==> src/rtl/voice_mixer_if.sv <==
`default_nettype none
//==============================================================================
// Module   : voice_mixer_if
// Brief    : Phase/voice capture, SPI settings write and sample output bundle
//            for voice_mixer.
// Revision : 1.0
//==============================================================================
interface voice_mixer_if #(
    parameter int OUT_WIDTH = 16
) ();
    logic [1:0]           i_pipeline_state;
    logic [9:0]           i_phase;
    logic [7:0]           i_voice_index;
    logic                 i_SPI_flag;
    logic [7:0]           i_SPI_voice_index;
    logic [7:0]           i_SPI_gain;
    logic [1:0]           i_SPI_shape;
    logic [OUT_WIDTH-1:0] o_sample;
    logic                 o_sample_valid;
    logic                 o_clip;

    modport master (
        output i_pipeline_state, i_phase, i_voice_index,
        output i_SPI_flag, i_SPI_voice_index, i_SPI_gain, i_SPI_shape,
        input  o_sample, o_sample_valid, o_clip
    );

    modport slave (
        input  i_pipeline_state, i_phase, i_voice_index,
        input  i_SPI_flag, i_SPI_voice_index, i_SPI_gain, i_SPI_shape,
        output o_sample, o_sample_valid, o_clip
    );
endinterface
`default_nettype wire

==> src/rtl/voice_mixer.sv <==
`default_nettype none
//==============================================================================
// Module   : voice_mixer
// Brief    : Per-voice waveform shaping, gain scaling and frame summation with
//            saturated output. Optional clip counter: VOICE_MIXER_CLIP_COUNT_EN.
// Revision : 1.0
//==============================================================================
module voice_mixer #(
    parameter int NUM_VOICES = 8,
    parameter int ACC_WIDTH  = 26,
    parameter int OUT_WIDTH  = 16,
    parameter int OUT_SHIFT  = 2
) (
    input  wire          i_clk,
    input  wire          i_reset_n,
`ifdef VOICE_MIXER_CLIP_COUNT_EN
    input  wire          i_clip_clear,
    output logic [15:0]  o_clip_count,
`endif
    voice_mixer_if.slave vm
);
    localparam logic [7:0] c_LAST_IDX = 8'(NUM_VOICES - 1);
    localparam logic signed [ACC_WIDTH-1:0] c_OUT_MAX =
        ACC_WIDTH'((64'sd1 <<< (OUT_WIDTH - 1)) - 64'sd1);
    localparam logic signed [ACC_WIDTH-1:0] c_OUT_MIN =
        ACC_WIDTH'(-(64'sd1 <<< (OUT_WIDTH - 1)));

    logic [7:0] r_gain  [NUM_VOICES];
    logic [1:0] r_shape [NUM_VOICES];

    logic w_cap, w_wr;
    logic [7:0] w_gain_rd;
    logic [1:0] w_shape_rd;

    assign w_cap = (vm.i_pipeline_state == 2'd2) &&
                   ({1'b0, vm.i_voice_index} < 9'(NUM_VOICES));
    assign w_wr  = vm.i_SPI_flag &&
                   ({1'b0, vm.i_SPI_voice_index} < 9'(NUM_VOICES));

    always_ff @(posedge i_clk or negedge i_reset_n) begin
        if (!i_reset_n) begin
            for (int v = 0; v < NUM_VOICES; v++) begin
                r_gain[v]  <= 8'd0;
                r_shape[v] <= 2'd0;
            end
        end else if (w_wr) begin
            for (int v = 0; v < NUM_VOICES; v++) begin
                if (vm.i_SPI_voice_index == 8'(v)) begin
                    r_gain[v]  <= vm.i_SPI_gain;
                    r_shape[v] <= vm.i_SPI_shape;
                end
            end
        end
    end

    always_comb begin
        w_gain_rd  = 8'd0;
        w_shape_rd = 2'd0;
        for (int v = 0; v < NUM_VOICES; v++) begin
            if (vm.i_voice_index == 8'(v)) begin
                w_gain_rd  = r_gain[v];
                w_shape_rd = r_shape[v];
            end
        end
    end

    // Stage 1: capture; settings read here see the pre-write value on a same-edge write
    logic       r_s1_valid, r_s1_first, r_s1_last;
    logic [9:0] r_s1_phase;
    logic [7:0] r_s1_gain;
    logic [1:0] r_s1_shape;

    always_ff @(posedge i_clk or negedge i_reset_n) begin
        if (!i_reset_n) begin
            r_s1_valid <= 1'b0;
            r_s1_first <= 1'b0;
            r_s1_last  <= 1'b0;
            r_s1_phase <= 10'd0;
            r_s1_gain  <= 8'd0;
            r_s1_shape <= 2'd0;
        end else begin
            r_s1_valid <= w_cap;
            if (w_cap) begin
                r_s1_first <= (vm.i_voice_index == 8'd0);
                r_s1_last  <= (vm.i_voice_index == c_LAST_IDX);
                r_s1_phase <= vm.i_phase;
                r_s1_gain  <= w_gain_rd;
                r_s1_shape <= w_shape_rd;
            end
        end
    end

    logic [9:0]         w_wave;
    logic [8:0]         w_tri;
    logic signed [17:0] w_prod;

    always_comb begin
        w_tri  = r_s1_phase[9] ? ~r_s1_phase[8:0] : r_s1_phase[8:0];
        w_wave = 10'd0;
        case (r_s1_shape)
            2'd0:    w_wave = {~r_s1_phase[9], r_s1_phase[8:0]};
            2'd1:    w_wave = r_s1_phase[9] ? 10'h200 : 10'h1FF;
            2'd2:    w_wave = {~w_tri[8], w_tri[7:0], 1'b0};
            default: w_wave = 10'd0;
        endcase
        w_prod = $signed({{8{w_wave[9]}}, w_wave}) * $signed({10'd0, r_s1_gain});
    end

    logic                        r_s2_valid, r_s2_first, r_s2_last;
    logic signed [17:0]          r_s2_prod;

    always_ff @(posedge i_clk or negedge i_reset_n) begin
        if (!i_reset_n) begin
            r_s2_valid <= 1'b0;
            r_s2_first <= 1'b0;
            r_s2_last  <= 1'b0;
            r_s2_prod  <= 18'sd0;
        end else begin
            r_s2_valid <= r_s1_valid;
            r_s2_first <= r_s1_first;
            r_s2_last  <= r_s1_last;
            r_s2_prod  <= w_prod;
        end
    end

    // Frame-open flag suppresses a pulse for a frame tail whose voice 0 was lost to reset
    logic signed [ACC_WIDTH-1:0] r_acc, w_acc_next, w_frame;
    logic                        r_frame_open, w_emit, w_hi, w_lo;
    logic [OUT_WIDTH-1:0]        r_sample;
    logic                        r_sample_valid, r_clip;

    always_comb begin
        w_acc_next = r_s2_first ? ACC_WIDTH'(r_s2_prod) : r_acc + ACC_WIDTH'(r_s2_prod);
        w_frame    = w_acc_next >>> OUT_SHIFT;
        w_hi       = (w_frame > c_OUT_MAX);
        w_lo       = (w_frame < c_OUT_MIN);
        w_emit     = r_s2_valid && r_s2_last && (r_s2_first || r_frame_open);
    end

    always_ff @(posedge i_clk or negedge i_reset_n) begin
        if (!i_reset_n) begin
            r_acc          <= '0;
            r_frame_open   <= 1'b0;
            r_sample       <= '0;
            r_sample_valid <= 1'b0;
            r_clip         <= 1'b0;
        end else begin
            r_sample_valid <= w_emit;
            if (r_s2_valid) begin
                r_acc        <= w_acc_next;
                r_frame_open <= r_s2_last ? 1'b0 : (r_s2_first ? 1'b1 : r_frame_open);
            end
            if (w_emit) begin
                r_clip <= w_hi | w_lo;
                if (w_hi)      r_sample <= c_OUT_MAX[OUT_WIDTH-1:0];
                else if (w_lo) r_sample <= c_OUT_MIN[OUT_WIDTH-1:0];
                else           r_sample <= w_frame[OUT_WIDTH-1:0];
            end
        end
    end

    assign vm.o_sample       = r_sample;
    assign vm.o_sample_valid = r_sample_valid;
    assign vm.o_clip         = r_clip;

`ifdef VOICE_MIXER_CLIP_COUNT_EN
    logic [15:0] r_clip_count;

    always_ff @(posedge i_clk or negedge i_reset_n) begin
        if (!i_reset_n) begin
            r_clip_count <= 16'd0;
        end else if (i_clip_clear) begin
            r_clip_count <= 16'd0;
        end else if (r_sample_valid && r_clip && (r_clip_count != 16'hFFFF)) begin
            r_clip_count <= r_clip_count + 16'd1;
        end
    end

    assign o_clip_count = r_clip_count;
`endif
endmodule
`default_nettype wire
==> src/flat_wrapper.sv <==
// flat-port wrapper written by rule: the top's interface ports become plain ports
module voice_mixer_flat 
#(
    parameter int NUM_VOICES = 8,
    parameter int ACC_WIDTH  = 26,
    parameter int OUT_WIDTH  = 16,
    parameter int OUT_SHIFT  = 2
)
  (i_clk, i_reset_n, vm_i_pipeline_state, vm_i_phase, vm_i_voice_index, vm_i_SPI_flag, vm_i_SPI_voice_index, vm_i_SPI_gain, vm_i_SPI_shape, vm_o_sample, vm_o_sample_valid, vm_o_clip);
  voice_mixer_if #(.OUT_WIDTH(OUT_WIDTH)) vm_i ();
  input  wire i_clk;
  input  wire i_reset_n;
  input wire logic [$bits(vm_i.i_pipeline_state)-1:0] vm_i_pipeline_state;
  input wire logic [$bits(vm_i.i_phase)-1:0] vm_i_phase;
  input wire logic [$bits(vm_i.i_voice_index)-1:0] vm_i_voice_index;
  input wire logic [$bits(vm_i.i_SPI_flag)-1:0] vm_i_SPI_flag;
  input wire logic [$bits(vm_i.i_SPI_voice_index)-1:0] vm_i_SPI_voice_index;
  input wire logic [$bits(vm_i.i_SPI_gain)-1:0] vm_i_SPI_gain;
  input wire logic [$bits(vm_i.i_SPI_shape)-1:0] vm_i_SPI_shape;
  output wire logic [$bits(vm_i.o_sample)-1:0] vm_o_sample;
  output wire logic [$bits(vm_i.o_sample_valid)-1:0] vm_o_sample_valid;
  output wire logic [$bits(vm_i.o_clip)-1:0] vm_o_clip;
  assign vm_i.i_pipeline_state = vm_i_pipeline_state;
  assign vm_i.i_phase = vm_i_phase;
  assign vm_i.i_voice_index = vm_i_voice_index;
  assign vm_i.i_SPI_flag = vm_i_SPI_flag;
  assign vm_i.i_SPI_voice_index = vm_i_SPI_voice_index;
  assign vm_i.i_SPI_gain = vm_i_SPI_gain;
  assign vm_i.i_SPI_shape = vm_i_SPI_shape;
  assign vm_o_sample = vm_i.o_sample;
  assign vm_o_sample_valid = vm_i.o_sample_valid;
  assign vm_o_clip = vm_i.o_clip;
  voice_mixer #(.NUM_VOICES(NUM_VOICES), .ACC_WIDTH(ACC_WIDTH), .OUT_WIDTH(OUT_WIDTH), .OUT_SHIFT(OUT_SHIFT)) u_core (.i_clk(i_clk), .i_reset_n(i_reset_n), .vm(vm_i));
endmodule
==> config.mk <==
export PLATFORM = ihp-sg13g2
export DESIGN_NAME = voice_mixer_flat
export DESIGN_NICKNAME = d
export VERILOG_FILES = /design/src/rtl/voice_mixer_if.sv /design/src/rtl/voice_mixer.sv /design/src/flat_wrapper.sv
export SDC_FILE = /design/constraint.sdc
export NUM_CORES = 1
export LEC_CHECK = 0
export BUFFER_PORTS_ARGS = -buffer_cell sg13g2_buf_2
export CORE_ASPECT_RATIO = 0.6
export CORE_UTILIZATION = 60
export CTS_BUF_LIST = sg13g2_buf_4 sg13g2_buf_8
export DETAILED_ROUTE_END_ITERATION = 7
export PLACE_DENSITY = 0.79
export SYNTH_ARGS = -nofsm -noshare
export SYNTH_HDL_FRONTEND = slang
export SYNTH_SLANG_ARGS = --single-unit
==> constraint.sdc <==
create_clock -name i_clk -period 3.7 [get_ports i_clk]
set_clock_uncertainty 0.2 [all_clocks]
set_input_delay 0.185 -clock i_clk [delete_from_list [all_inputs] [get_ports i_clk]]
set_output_delay 0.185 -clock i_clk [all_outputs]
set_load 0.005 [all_outputs]
==> ihp-sg13g2_excerpts/config.mk <==
# From ihp-sg13g2/config.mk (excerpt)
# The design's config.mk overrides what is set with ?=.
export DONT_USE_CELLS += \
sg13g2_lgcp_1 \
sg13g2_sighold \
sg13g2_slgcp_1 \
sg13g2_dfrbp_2
export MIN_ROUTING_LAYER    ?= Metal2
export MAX_ROUTING_LAYER    ?= Metal5
==> ihp-sg13g2_excerpts/tech.lef <==
# From ihp-sg13g2/lef/sg13g2_tech.lef (excerpt)
LAYER Metal2
  TYPE ROUTING ;
  DIRECTION VERTICAL ;
  PITCH 0.48 ;
  WIDTH 0.20 ;
END Metal2
LAYER Metal3
  TYPE ROUTING ;
  DIRECTION HORIZONTAL ;
  PITCH 0.42 ;
  WIDTH 0.20 ;
END Metal3
LAYER Metal4
  TYPE ROUTING ;
  DIRECTION VERTICAL ;
  PITCH 0.48 ;
  WIDTH 0.20 ;
END Metal4
LAYER Metal5
  TYPE ROUTING ;
  DIRECTION HORIZONTAL ;
  PITCH 0.42 ;
  WIDTH 0.20 ;
END Metal5
# From ihp-sg13g2/lef/sg13g2_stdcell.lef (excerpt)
SITE CoreSite
  CLASS CORE ;
  SIZE 0.48 BY 3.78 ;
END CoreSite
==> ihp-sg13g2_excerpts/setRC.tcl <==
# From ihp-sg13g2/setRC.tcl (excerpt)
# Resistance in kohm and capacitance in pF, per um of wire. Final timing uses extracted values instead.
set_layer_rc -layer Metal2 -resistance 2.53519E-03 -capacitance 1.69121E-04
set_layer_rc -layer Metal3 -resistance 1.54329E-03 -capacitance 1.82832E-04
set_layer_rc -layer Metal4 -resistance 6.31424E-04 -capacitance 1.66454E-04
set_layer_rc -layer Metal5 -resistance 6.84051E-04 -capacitance 8.57431E-05
set_wire_rc -signal -resistance 2.07259E-03 -capacitance 1.73072E-04
set_wire_rc -clock -resistance 2.48603E-03 -capacitance 1.44812E-04
==> ihp-sg13g2_excerpts/cells.lib <==
/* Excerpt of the cell library that the flow read, with its values unchanged. It holds, for a
   selection of cell families, the type with the most instances after synthesis of run 1. It also
   covers part of the worst setup path after synthesis of run 1. Some of that path's arcs have their
   delay table, in full. Of an arc's conditions, only those that set its delay on the path are kept.
   Further tables are examples, with their first few index points only. Everything else is left out.
   */
/* ihp-sg13g2/lib/sg13g2_stdcell_typ_1p20V_25C.lib */
library (sg13g2_stdcell_typ_1p20V_25C) {
  delay_model : table_lookup;
  capacitive_load_unit (1,pf);
  leakage_power_unit : "1pW";
  time_unit : "1ns";
  voltage_unit : "1V";
  input_threshold_pct_fall : 50;
  input_threshold_pct_rise : 50;
  nom_temperature : 25;
  nom_voltage : 1.2;
  output_threshold_pct_fall : 50;
  output_threshold_pct_rise : 50;
  slew_lower_threshold_pct_fall : 20;
  slew_lower_threshold_pct_rise : 20;
  slew_upper_threshold_pct_fall : 80;
  slew_upper_threshold_pct_rise : 80;
  operating_conditions (sg13g2_stdcell_typ_1p20V_25C) {
    process : 1;
    temperature : 25;
    voltage : 1.2;
  }
  lu_table_template (TIMING_DELAY_7x7ds1) {
    variable_1 : input_net_transition;
    variable_2 : total_output_net_capacitance;
  }
  power_lut_template (passive_POWER_7x1ds1) {
    variable_1 : input_transition_time;
  }
  cell (sg13g2_a21o_1) {
    area : 12.7008;
    pin (X) {
      direction : "output";
      function : "((A1*A2)+B1)";
      timing () {
        related_pin : "A1";
        timing_sense : positive_unate;
        timing_type : combinational;
        when : "!B1";
        cell_rise (TIMING_DELAY_7x7ds1) {
          index_1 ("0.0186, 0.0966, 0.174, 0.3294, 0.6408, 1.263, 2.5074");
          index_2 ("0.001, 0.0234, 0.039, 0.0648, 0.108, 0.18, 0.3");
          values ( \
            "0.0807687, 0.15146, 0.195473, 0.267231, 0.386899, 0.586296, 0.918436", \
            "0.116643, 0.187459, 0.231451, 0.303439, 0.423359, 0.623019, 0.954578", \
            "0.142067, 0.214006, 0.258032, 0.330026, 0.450148, 0.649615, 0.981533", \
            "0.179515, 0.252822, 0.297045, 0.368987, 0.488854, 0.688005, 1.02054", \
            "0.23237, 0.310828, 0.354629, 0.426105, 0.545922, 0.745166, 1.07728", \
            "0.304206, 0.395567, 0.439475, 0.510596, 0.629839, 0.829268, 1.1608", \
            "0.396364, 0.507762, 0.554141, 0.625639, 0.74573, 0.944857, 1.27636" \
          );
        }
      }
    }
    pin (A1) {
      direction : "input";
      capacitance : 0.00271758;
      rise_capacitance : 0.00270998;
      fall_capacitance : 0.00272519;
    }
    pin (A2) {
      direction : "input";
      capacitance : 0.00280734;
      rise_capacitance : 0.00285139;
      fall_capacitance : 0.00276328;
    }
    pin (B1) {
      direction : "input";
      capacitance : 0.00263163;
      rise_capacitance : 0.00269596;
      fall_capacitance : 0.00256731;
    }
  }
  cell (sg13g2_buf_1) {
    area : 7.2576;
    cell_leakage_power : 110.317;
    pin (X) {
      direction : "output";
      function : "A";
    }
    pin (A) {
      direction : "input";
      capacitance : 0.00226339;
      rise_capacitance : 0.00229273;
      fall_capacitance : 0.00223405;
    }
  }
  cell (sg13g2_buf_4) {
    area : 14.5152;
    pin (X) {
      direction : "output";
      function : "A";
      timing () {
        related_pin : "A";
        timing_sense : positive_unate;
        timing_type : combinational;
        cell_rise (TIMING_DELAY_7x7ds1) {
          index_1 ("0.0186, 0.0966, 0.174, 0.3294, 0.6408, 1.263, 2.5074");
          index_2 ("0.001, 0.0936, 0.156, 0.2592, 0.432, 0.72, 1.2");
          values ( \
            "0.0708627, 0.146472, 0.190494, 0.262318, 0.382614, 0.582578, 0.915767", \
            "0.112562, 0.189354, 0.233147, 0.305124, 0.425221, 0.625319, 0.958699", \
            "0.142069, 0.221334, 0.264958, 0.336668, 0.456993, 0.657009, 0.989728", \
            "0.186016, 0.270647, 0.313167, 0.384914, 0.504516, 0.704125, 1.03711", \
            "0.250398, 0.343617, 0.387176, 0.458528, 0.576566, 0.774763, 1.10751", \
            "0.343592, 0.452729, 0.497676, 0.567669, 0.685707, 0.882699, 1.21466", \
            "0.476174, 0.609273, 0.659483, 0.731131, 0.84833, 1.04444, 1.3752" \
          );
        }
      }
    }
    pin (A) {
      direction : "input";
      capacitance : 0.00370215;
      rise_capacitance : 0.0038592;
      fall_capacitance : 0.00354511;
    }
  }
  cell (sg13g2_dfrbpq_1) {
    area : 48.9888;
    cell_leakage_power : 510.516;
    pin (Q) {
      direction : "output";
      function : "IQ";
    }
    pin (CLK) {
      direction : "input";
      capacitance : 0.00276968;
      rise_capacitance : 0.00296935;
      fall_capacitance : 0.00253673;
      internal_power () {
        rise_power (passive_POWER_7x1ds1) {
          index_1 ("0.0186, 0.0966");
          values ( \
            "0.0110468, 0.0106605" \
          );
        }
      }
    }
    pin (D) {
      direction : "input";
      capacitance : 0.00141962;
      rise_capacitance : 0.00140953;
      fall_capacitance : 0.00142972;
    }
    pin (RESET_B) {
      direction : "input";
      capacitance : 0.00508666;
      rise_capacitance : 0.00509659;
      fall_capacitance : 0.00507838;
    }
    ff (IQ,IQN) {
      clear : "RESET_B'";
      clocked_on : "CLK";
      next_state : "D";
    }
  }
  cell (sg13g2_nand2_1) {
    area : 7.2576;
    cell_leakage_power : 81.2456;
    pin (Y) {
      direction : "output";
      function : "!(A*B)";
    }
    pin (A) {
      direction : "input";
      capacitance : 0.00288593;
      rise_capacitance : 0.00292764;
      fall_capacitance : 0.00284422;
    }
    pin (B) {
      direction : "input";
      capacitance : 0.00297812;
      rise_capacitance : 0.00309603;
      fall_capacitance : 0.0028602;
    }
  }
  cell (sg13g2_nor2_1) {
    area : 7.2576;
    cell_leakage_power : 82.9235;
    pin (Y) {
      direction : "output";
      function : "!(A+B)";
    }
    pin (A) {
      direction : "input";
      capacitance : 0.00304068;
      rise_capacitance : 0.00301218;
      fall_capacitance : 0.00306918;
    }
    pin (B) {
      direction : "input";
      capacitance : 0.00291906;
      rise_capacitance : 0.00299277;
      fall_capacitance : 0.00284534;
    }
  }
  cell (sg13g2_o21ai_1) {
    area : 9.072;
    cell_leakage_power : 126.64;
    pin (Y) {
      direction : "output";
      function : "!((A1+A2)*B1)";
    }
    pin (A1) {
      direction : "input";
      capacitance : 0.00337155;
      rise_capacitance : 0.00346418;
      fall_capacitance : 0.00327892;
    }
    pin (A2) {
      direction : "input";
      capacitance : 0.0033406;
      rise_capacitance : 0.00352754;
      fall_capacitance : 0.00315366;
    }
    pin (B1) {
      direction : "input";
      capacitance : 0.00320963;
      rise_capacitance : 0.00329962;
      fall_capacitance : 0.00311964;
    }
  }
}
# Word-level counts from Yosys, hierarchy flattened
# Cells that the tools add are included.
# op_classes
addsub,1
multipliers,1
order_cmp,4
n_eq_ne,17
muxes,24
bitwise,4
reduce_logical,18
# ops
op,n
equality test 8 x 3 -> 1 bit (second input constant),8
2-to-1 mux 8 bit,8
equality test 8 x 2 -> 1 bit (second input constant),4
2-to-1 mux 16 bit,2
case mux 10 bit (3 select lines),1
adder 26 x 18 -> 26 bit,1
2-to-1 mux 26 bit,1
greater-than comparator 24 x 16 -> 1 bit (second input constant),1
less-than comparator 24 x 16 -> 1 bit (second input constant),1
multiplier 10 x 9 -> 18 bit,1
AND reduction 2 bit,9
equality test 8 x 1 -> 1 bit (second input constant),2
logical NOT 8 bit,2
less-than comparator 8 x 4 -> 1 bit (second input constant),2
2-to-1 mux 2 bit,8
2-to-1 mux 10 bit,1
2-to-1 mux 9 bit,1
NOT 9 bit,1
equality test 2 bit (second input constant),2
logical AND 1 bit,4
equality test 2 x 1 -> 1 bit (second input constant),1
logical NOT 2 bit,1
2-to-1 mux 1 bit,2
NOT 1 bit,2
3 further kinds,3
# totals
ff_bits,169
inputBits,41
out_inout_bits,18
word_cells,100

# Logic depth before layout (Yosys ltp)
# Gate-level depths: netlist of run 1.
# depth
depth_word,9
ltp_mapped,28
ltp_nobuf,19

# Least setup slack after synthesis of run 1
# OpenSTA, ideal clock, no wires.
# synth_path
path_type,register -> register
from,register u_core.r_s1_shape[1]
to,register u_core.r_s2_prod[16]
setup_time_ps,126
arrival_time_ps,2980
required_ps,3374
path_slack_ps,393
path_stages_with_launch,25
path_buffers,5
synth_period_minus_slack_ps,3307
cell_sequence,dfrbpq_1 -> buf_16 -> nand2b_1 -> buf_8 -> a21oi_1 -> buf_4 -> o21ai_1 -> xnor2_1 -> xnor2_1 -> xnor2_1 -> and2_1 -> buf_1 -> mux2_1 -> nor4_1 -> a21o_1 -> nand3_1 -> a221oi_1 -> o21ai_1 -> nand4_1 -> a22oi_1 -> o21ai_1 -> buf_4 -> a22oi_1 -> o21ai_1 -> xnor2_1
# synth_via
elab_chain_len,3
word_cells_on_any_way,5
cone_classes,1 x mul; 2 x eq/ne; 1 x mux; 1 x reduce/logical
# synth_rtl
item,line,source
start: declaration,voice_mixer.sv:71,logic [1:0] r_s1_shape;
start signal: assignment,voice_mixer.sv:88,r_s1_shape <= w_shape_rd;
"equality test 2 bit, or another cell as far along",voice_mixer.sv:100,case (r_s1_shape)
case mux 10 bit (3 select lines) *,voice_mixer.sv:100,
multiplier 10 x 9 -> 18 bit *,voice_mixer.sv:106,"w_prod = $signed({{8{w_wave[9]}}, w_wave}) * $signed({10'd0, r_s1_gain});"
net u_core.w_prod[16],voice_mixer.sv:95,logic signed [17:0] w_prod;
end signal: assignment,voice_mixer.sv:122,r_s2_prod <= w_prod;
end: declaration,voice_mixer.sv:110,logic signed [17:0] r_s2_prod;
# The timed path passes the listed nets; every way through them passes the cells marked *.
# A chain may end at the register's enable or synchronous reset.

# Worst setup path in the final report of run 1
# Ends and elaborated chain as after synthesis.

# Cells and area after synthesis of run 1, for the excerpt's cell types
# synth_cell_usage
cell,n,total_area_um2
buf_1,171,1241.0
dfrbpq_1,169,8279.1
o21ai_1,159,1442.4
nand2_1,151,1095.9
nor2_1,132,958.0
a21o_1,47,596.9
buf_4,7,101.6
types not in the excerpt (26),866,10342.9
all cells,1702,24057.9

# Cell delays on the worst setup path before layout of run 1
# OpenSTA, ideal clock, no wires.
# synth_path_start
path_type,register -> register
launch_clock_arrival_ns,0.0000
# synth_arcs
cell,pins,edge_in_out,input_slew_ns,fanout,load_cap_pF,cell_delay_ns,out_arrival_ns
dfrbpq_1,CLK to Q,rise to rise,0.0000,1,0.0173,0.1948,0.1948
buf_16,A to X,rise to rise,0.0798,3,0.0283,0.0910,0.2858
nand2b_1,A_N to Y,rise to rise,0.0239,1,0.0087,0.0769,0.3627
buf_8,A to X,rise to rise,0.0506,6,0.0210,0.0792,0.4420
a21oi_1,A1 to Y,rise to fall,0.0255,1,0.0036,0.0530,0.4949
buf_4,A to X,fall to fall,0.0432,9,0.0285,0.0934,0.5884
o21ai_1,A1 to Y,fall to rise,0.0371,3,0.0113,0.1462,0.7345
xnor2_1,A to Y,rise to rise,0.1490,1,0.0056,0.1328,0.8673
xnor2_1,A to Y,rise to rise,0.0884,5,0.0167,0.1745,1.0417
xnor2_1,A to Y,rise to rise,0.1691,4,0.0137,0.1814,1.2231
and2_1,B to X,rise to rise,0.1586,1,0.0023,0.1228,1.3459
buf_1,A to X,rise to rise,0.0283,4,0.0150,0.0950,1.4408
mux2_1,S to X,rise to fall,0.0706,1,0.0027,0.1660,1.6068
nor4_1,D to Y,fall to rise,0.0353,2,0.0058,0.1346,1.7414
a21o_1,A1 to X,rise to rise,0.1602,3,0.0090,0.1632,1.9047
nand3_1,B to Y,rise to fall,0.0543,2,0.0060,0.0965,2.0012
a221oi_1,A1 to Y,fall to rise,0.0889,3,0.0094,0.2083,2.2094
o21ai_1,A2 to Y,rise to fall,0.1874,2,0.0058,0.1036,2.3130
nand4_1,C to Y,fall to rise,0.0648,3,0.0112,0.0847,2.3978
a22oi_1,A2 to Y,rise to fall,0.0742,2,0.0063,0.0936,2.4913
o21ai_1,A2 to Y,fall to rise,0.0716,1,0.0039,0.0992,2.5905
buf_4,A to X,rise to rise,0.0818,4,0.0152,0.1164,2.7069
a22oi_1,A2 to Y,rise to fall,0.0351,1,0.0032,0.0640,2.7709
o21ai_1,A2 to Y,fall to rise,0.0516,1,0.0056,0.1043,2.8752
xnor2_1,A to Y,rise to rise,0.0960,1,0.0014,0.1049,2.9801
# synth_capture
arrival_time_ns,2.9801
required_ns,3.3736
path_slack_ns,0.3934

==> results of run 1 <==
## worst min-delay path by stage
stage / from / end
2_1_floorplan: u_core.r_s1_valid / u_core.r_s2_valid
3_3_place_gp: u_core.r_s1_valid / u_core.r_s2_valid
3_5_place_dp: u_core.r_s1_valid / u_core.r_s2_valid
4_1_cts: u_core.r_s1_valid / u_core.r_s2_valid
5_1_grt: u_core.r_s1_valid / u_core.r_s2_valid
6_report: u_core.r_s1_valid / u_core.r_s2_valid
## cell families after synthesis
logic type	after synthesis
flops	169
mux	122
buf+inv	255
compound gates	434
xor+xnor	160
simple gates	562
## per-layer routing
metal / wire length [um] / share of wire / global-route usage
Metal2: 24100 / 0.45 / 0.259
Metal3: 25900 / 0.48 / 0.217
Metal5: 751 / 0.014 / 0.00478
Metal4: 3200 / 0.059 / 0.00377
## stage by stage
step / cells / worst slack [ns] / utilization / total power (W) / cell area (um^2)
5_1_grt: 1888 / -0.299 / 0.682 / 0.00714 / 26600
2_1_floorplan: 1702 / 0.393 / - / 0.00463 / 24100
6_report: 1888 / -0.0895 / 0.682 / 0.00682 / 26600
3_5_place_dp: 1736 / -0.0826 / 0.619 / 0.00506 / 24200
4_1_cts: 1824 / 0.000168 / 0.662 / 0.00665 / 25800
3_3_place_gp: 1736 / 0.0119 / 0.619 / 0.00498 / 24200
## power groups by stage
stage	clock [W]	combinational [W]	sequential (W)
after floorplan	0	0.00179	0.00284
after global placement	0	0.00203	0.00294
after detailed placement	0	0.00211	0.00295
after CTS	0.00156	0.00216	0.00293
after global routing	0.00165	0.00253	0.00295
final	0.00157	0.00232	0.00293
## layout make-up
cell class | count | area [um^2]
flip-flops and latches | 169 | 8280
fillers | 1784 | 12400
multi-input cells | 1278 | 13900
clock buffers | 49 | 1160
inverters | 50 | 274
clock inverters | 9 | 49.0
repair buffers | 333 | 2930
## state kept, by name (all words and copies together), names as in the netlist, 2 cells and up
register / count
u_core.r_s1_phase: 10
u_core.vm.o_sample: 16
u_core.r_gain: 64
u_core.r_s2_prod: 18
u_core.r_s1_shape: 2
u_core.r_acc: 26
u_core.r_shape: 16
u_core.r_s1_gain: 8
## worst max-delay path, stage by stage (launching register included)
cell      delay, ns
dfrbpq_2       0.21
buf_8          0.09
nand3b_1       0.12
a21o_2         0.23
buf_1          0.12
a21oi_2        0.10
xnor2_1        0.11
xnor2_1        0.14
xnor2_1        0.15
buf_2          0.12
and2_2         0.12
mux2_1         0.17
nor4_2         0.15
a21o_1         0.16
nand3_1        0.11
a221oi_1       0.30
buf_2          0.17
o21ai_1        0.08
nand4_1        0.11
a22oi_1        0.12
o21ai_1        0.21
a22oi_1        0.12
o21ai_1        0.13
xnor2_1        0.11
## timing repair
action,4_1_cts,5_1_grt
hold buffers,21,0
endpoints found under the setup margin,2,22
resized for setup,8,60
gates cloned,0,0
pin swaps,12,74
setup buffers,9,64
hold endpoints to repair,91,0
## cells in the final DEF (no fill, tap or decap), types with 4 or more instances in the layout
cell,synthesis,final
buf_1,171,215
dfrbpq_1,169,166
o21ai_1,159,159
nand2_1,151,150
nor2_1,132,129
mux2_1,122,122
a21oi_1,127,111
xnor2_1,108,108
buf_2,20,85
a22oi_1,75,75
inv_1,50,58
buf_8,4,58
xor2_1,52,52
a21o_1,47,43
nand3_1,39,39
nand2b_1,40,38
nor3_1,40,37
and2_1,31,30
nand4_1,30,30
or2_1,29,29
nand3b_1,22,22
a221oi_1,22,22
dlygate4sd3_1,0,21
a21oi_2,4,20
nor2b_1,19,19
or3_1,8,8
and3_1,6,6
nor4_1,7,5
a21o_2,0,4
==> impl_metrics.yaml, run 1 <==
synthesis:
  synth_cells: 1702
  synth_cell_types: 33
  syn_avg_cell_area_um2: 14.1
  synth_nets: 1743
  synthSimpleGateAreaFrac: 0.201
  yosysMostFrequentCell: "buf_1"
  synth_ff_type: "dfrbpq_1"
  syn_area_mm2: 0.0241
  synth_common_cells: "buf_1 (171), dfrbpq_1 (169), o21ai_1 (159)"
  ys_seq_area_frac: 0.344
  synth_area_leaders: "dfrbpq_1 (34%), mux2_1 (9.2%), xnor2_1 (6.5%)"
  yosys.area.top_type: "dfrbpq_1"
  synth_comb_area_leader: "simple AND/OR/NAND/NOR gates"
  yosys.area_share.xor_xnor: 0.0965
  synth_compound_area_frac: 0.182
  synth_seq_cells: 169
  yosysTopAreaCellShare: 0.344
  ys_warn_count: 1
  synth_mux_area_frac: 0.0920
die:
  core_area_mm2: 0.0390
  start_util: 0.616
  die-area_mm2: 0.0558
  ios: 59
  num_rows: 40
  dieWidth_um: 294
  die_y_um: 190
  tap_cells: 0
global_routing:
  grt_pass1_vias: 12442
  antenna_found_initial: 0
  grt.total_usage: 0.120
  grt_max_degree: 17
  overflow: 0
  grt_pass1_wl_um: 81200
timing:
  rsz0062_at_grt: "yes"
  fmax_mhz: 264
  maxSlewHeadroom: 0.741
  finalHoldViolations: 0
  drv_fanout: 1
  fin_crit_ns: 3.79
  tns_ns: -0.152
  period_share: 1.02
  fin_ws_ns: -0.0895
  setup_viol: 2
  hold-worst-slack_ns: 0.00457
  tightestPinTransition_ns: 0.648
  maxSlewViolCount: 0
clock_network:
  numCtsBuffers: 49
  cts_tree: "done"
  h-tree-depth: 5
  insertion_delay_ns: 0.31
  worst_setup_hold_path_clk_slew_ns: 0.03
  clock_sinks: 169
  clk_path_buf_depth: 3
  cts_root_buf: "buf_8"
power:
  seqPwrFrac: 0.430
  leakage_nw: 963
  clockPowerShare: 0.230
  intPower_w: 0.00473
  powerDensity_mw_per_mm2: 256
  power_frac_comb: 0.340
  irDropWorstVdd_mv: 6.19
  swShare: 0.306
  p_sw_w: 0.00209
final_layout:
  num-nets-final: 1922
  synthToLayoutAreaGrowth_pct: 10.6
  drive_gt1_frac: 0.100
  diodes: 0
place:
  place_congestion: 0.547
  dpl.hpwl_um: 39000
  portBuffers: 58
flow_run:
  max_cap_violations: 0
setup_path:
  cp_max_fo: 8
  rr_worst_depth: 23
  setup.worst_path.start: "u_core.r_s1_shape[1]"
  crit_end: "u_core.r_s2_prod[16]"
  r2r-start: "u_core.r_s1_shape[1]"
  r2r_end: "u_core.r_s2_prod[16]"
  crit_required_ns: 3.68
  reg2reg_setup_slack_ns: -0.09
  end_kind: "flip-flop"
  worstSetupPathType: "flip-flop to flip-flop"
  arrival_ns: 3.77
  start_kind: "flip-flop"
detailed_routing:
  wire_per_inst_um: 28.6
  wl_um: 53900
  viasPerCell: 6.88
  vias: 12985
  firstDrtPassIters: 4
  dr.first_iter.drc_count: 911
  drc: 0
  ant_nets: 0
outcome:
  status: "complete, but fails checks"
  violations: "fanout limit, setup timing"
worst_hold_path:
  whs_path_depth: 0
  hp-class: "flip-flop to flip-flop"
Note: power is estimated with default switching activity, not from simulation.
==> run 2: changes to the inputs <==
SKIP_CTS_REPAIR_TIMING = 1   (was default)
==> run 2 against run 1 <==
Effect of this change: the run still ends with fanout limit, setup timing unresolved; utilization rose by 0.19 points; cell count barely moved; sequential share of layout area fell by 0.085 points; wire length fell by 1.2%; clock power barely moved; combinational power barely moved; cell area rose by 0.27%; total power barely moved; global-route usage fell by 0.25 points; first-iteration DRC count fell by 17%; largest power group unchanged.
==> impl_metrics.yaml, run 2 (synthesis gave the netlist of run 1 again) <==
final_layout:
  fillers: 1786
  final_cell_mix: "buf_1 (215), dfrbpq_1 (166), o21ai_1 (159)"
  diodes: 0
  largest_register_ffs: 64
  drive_gt1_frac: 0.101
  final_core_util: 0.684
  final_common_cell: "buf_1"
  regMostFlops: "u_core.r_gain"
  synthToLayoutAreaGrowth_pct: 10.9
  top_regs: "u_core.r_gain (64), u_core.r_acc (26), u_core.r_s2_prod (18)"
  num-nets-final: 1923
clock_network:
  numCtsBuffers: 49
  worst_setup_hold_path_clk_slew_ns: 0.03
  clock_sinks: 169
  h-tree-depth: 5
  insertion_delay_ns: 0.32
  clk_path_buf_depth: 3
  cts_root_buf: "buf_8"
  cts_tree: "done"
timing:
  period_share: 1.01
  maxSlewViolCount: 0
  finalHoldViolations: 0
  rsz0062_at_grt: "yes"
  tightestPinTransition_ns: 0.629
  fin_ws_ns: -0.0251
  fmax_mhz: 268
  setup_viol: 2
  drv_fanout: 1
  fin_crit_ns: 3.73
  maxSlewHeadroom: 0.749
detailed_routing:
  drc: 0
  wire_per_inst_um: 28.2
  dr.first_iter.drc_count: 756
  vias: 12974
  viasPerCell: 6.87
  ant_nets: 0
  firstDrtPassIters: 5
  wl_um: 53300
setup_path:
  cp_num_buf_inv: 5
  max_stage_delay_ns: 0.27
  critPathMostFrequentCell: "xnor2_1"
  crit_required_ns: 3.68
  worstSetupPathType: "flip-flop to flip-flop"
  end_kind: "flip-flop"
  arrival_ns: 3.70
  start_kind: "flip-flop"
  cp_max_fo: 8
  crit_slowest_cell: "a221oi_1"
  critPathTopFamily: "compound AO/OA/AOI/OAI gates"
  worstPathCellList: "buf_8 -> buf_8 -> nand3b_1 -> a21o_2 -> a21oi_2 -> xnor2_1 -> xnor2_1 -> xnor2_1 -> buf_2 -> and2_2 -> mux2_1 -> nor4_2 -> a21o_1 -> nand3_1 -> a221oi_1 -> buf_2 -> o21ai_1 -> buf_1 -> nand4_1 -> a22oi_1 -> o21ai_1 -> a22oi_1 -> o21ai_1 -> xnor2_1"
place:
  portBuffers: 58
  place_congestion: 0.547
  place_ws_ns: -0.0826
  dpl.hpwl_um: 39000
global_routing:
  grt_max_degree: 17
  grt.total_usage: 0.118
  antenna_found_initial: 0
  grt_pass1_vias: 12283
  overflow: 0
  grt_pass1_wl_um: 79500
outcome:
  violations: "fanout limit, setup timing"
  status: "complete, but fails checks"
die:
  num_rows: 40
  start_util: 0.616
  dieWidth_um: 294
  die-area_mm2: 0.0558
  die_y_um: 190
  tap_cells: 0
  ios: 59
  core_area_mm2: 0.0390
flow_run:
  max_cap_violations: 0
power:
  irDropWorstVdd_mv: 6.13
  power_w: 0.00682
  powerDensity_mw_per_mm2: 256
  leakage_nw: 962
worst_hold_path:
  hp-class: "flip-flop to flip-flop"
## run 2: layout make-up
| type | count | area (um^2) | share of cell area |
|---|---|---|---|
| clock inverters | 9 | 49.0 | 0.00184 |
| flip-flops and latches | 169 | 8280 | 0.310 |
| clock buffers | 49 | 1160 | 0.0433 |
| repair buffers | 334 | 2980 | 0.112 |
| multi-input cells | 1278 | 13900 | 0.522 |
| inverters | 50 | 272 | 0.0102 |
## run 2: metrics by stage
step	hold WS (ns)	cells	instance area [um^2]	setup TNS (ns)
2_1_floorplan	-0.0164	1702	24100	0
3_3_place_gp	0.00210	1736	24200	0
3_5_place_dp	0.00113	1736	24200	-0.124
4_1_cts	-0.180	1794	25400	-0.188
5_1_grt	0.00898	1889	26700	-1.15
6_report	0.00454	1889	26700	-0.0422
## run 2: path summary, 6_finish.rpt
check,to,cells after the start,slack (ns),from
setup / recovery,u_core.r_s2_prod[16],24,-0.03,u_core.r_s1_shape[1]
hold / removal,u_core.r_s2_valid,0,0.005,u_core.r_s1_valid
setup reg to reg,u_core.r_s2_prod[16],24,-0.03,u_core.r_s1_shape[1]
hold reg to reg,u_core.r_s2_valid,0,0.005,u_core.r_s1_valid
max in group asynchronous,u_core.r_acc[9],7,1.97,i_reset_n
min in group asynchronous,u_core.r_s2_prod[0],2,0.34,i_reset_n
## run 2: per-layer routing
| layer | vias up | wire (um) | track usage |
|---|---|---|---|
| Metal1 | 6300 | - | - |
| Metal3 | 641 | 25600 | 0.215 |
| Metal5 | - | 936 | 0.00521 |
| Metal4 | 47 | 3110 | 0.00353 |
| Metal2 | 5986 | 23700 | 0.250 |
## run 2: power by group
part / switching, W / internal (W)
Combinational: 0.00135 / 0.000976
Sequential: 0.000155 / 0.00278
Clock: 0.000586 / 0.000977
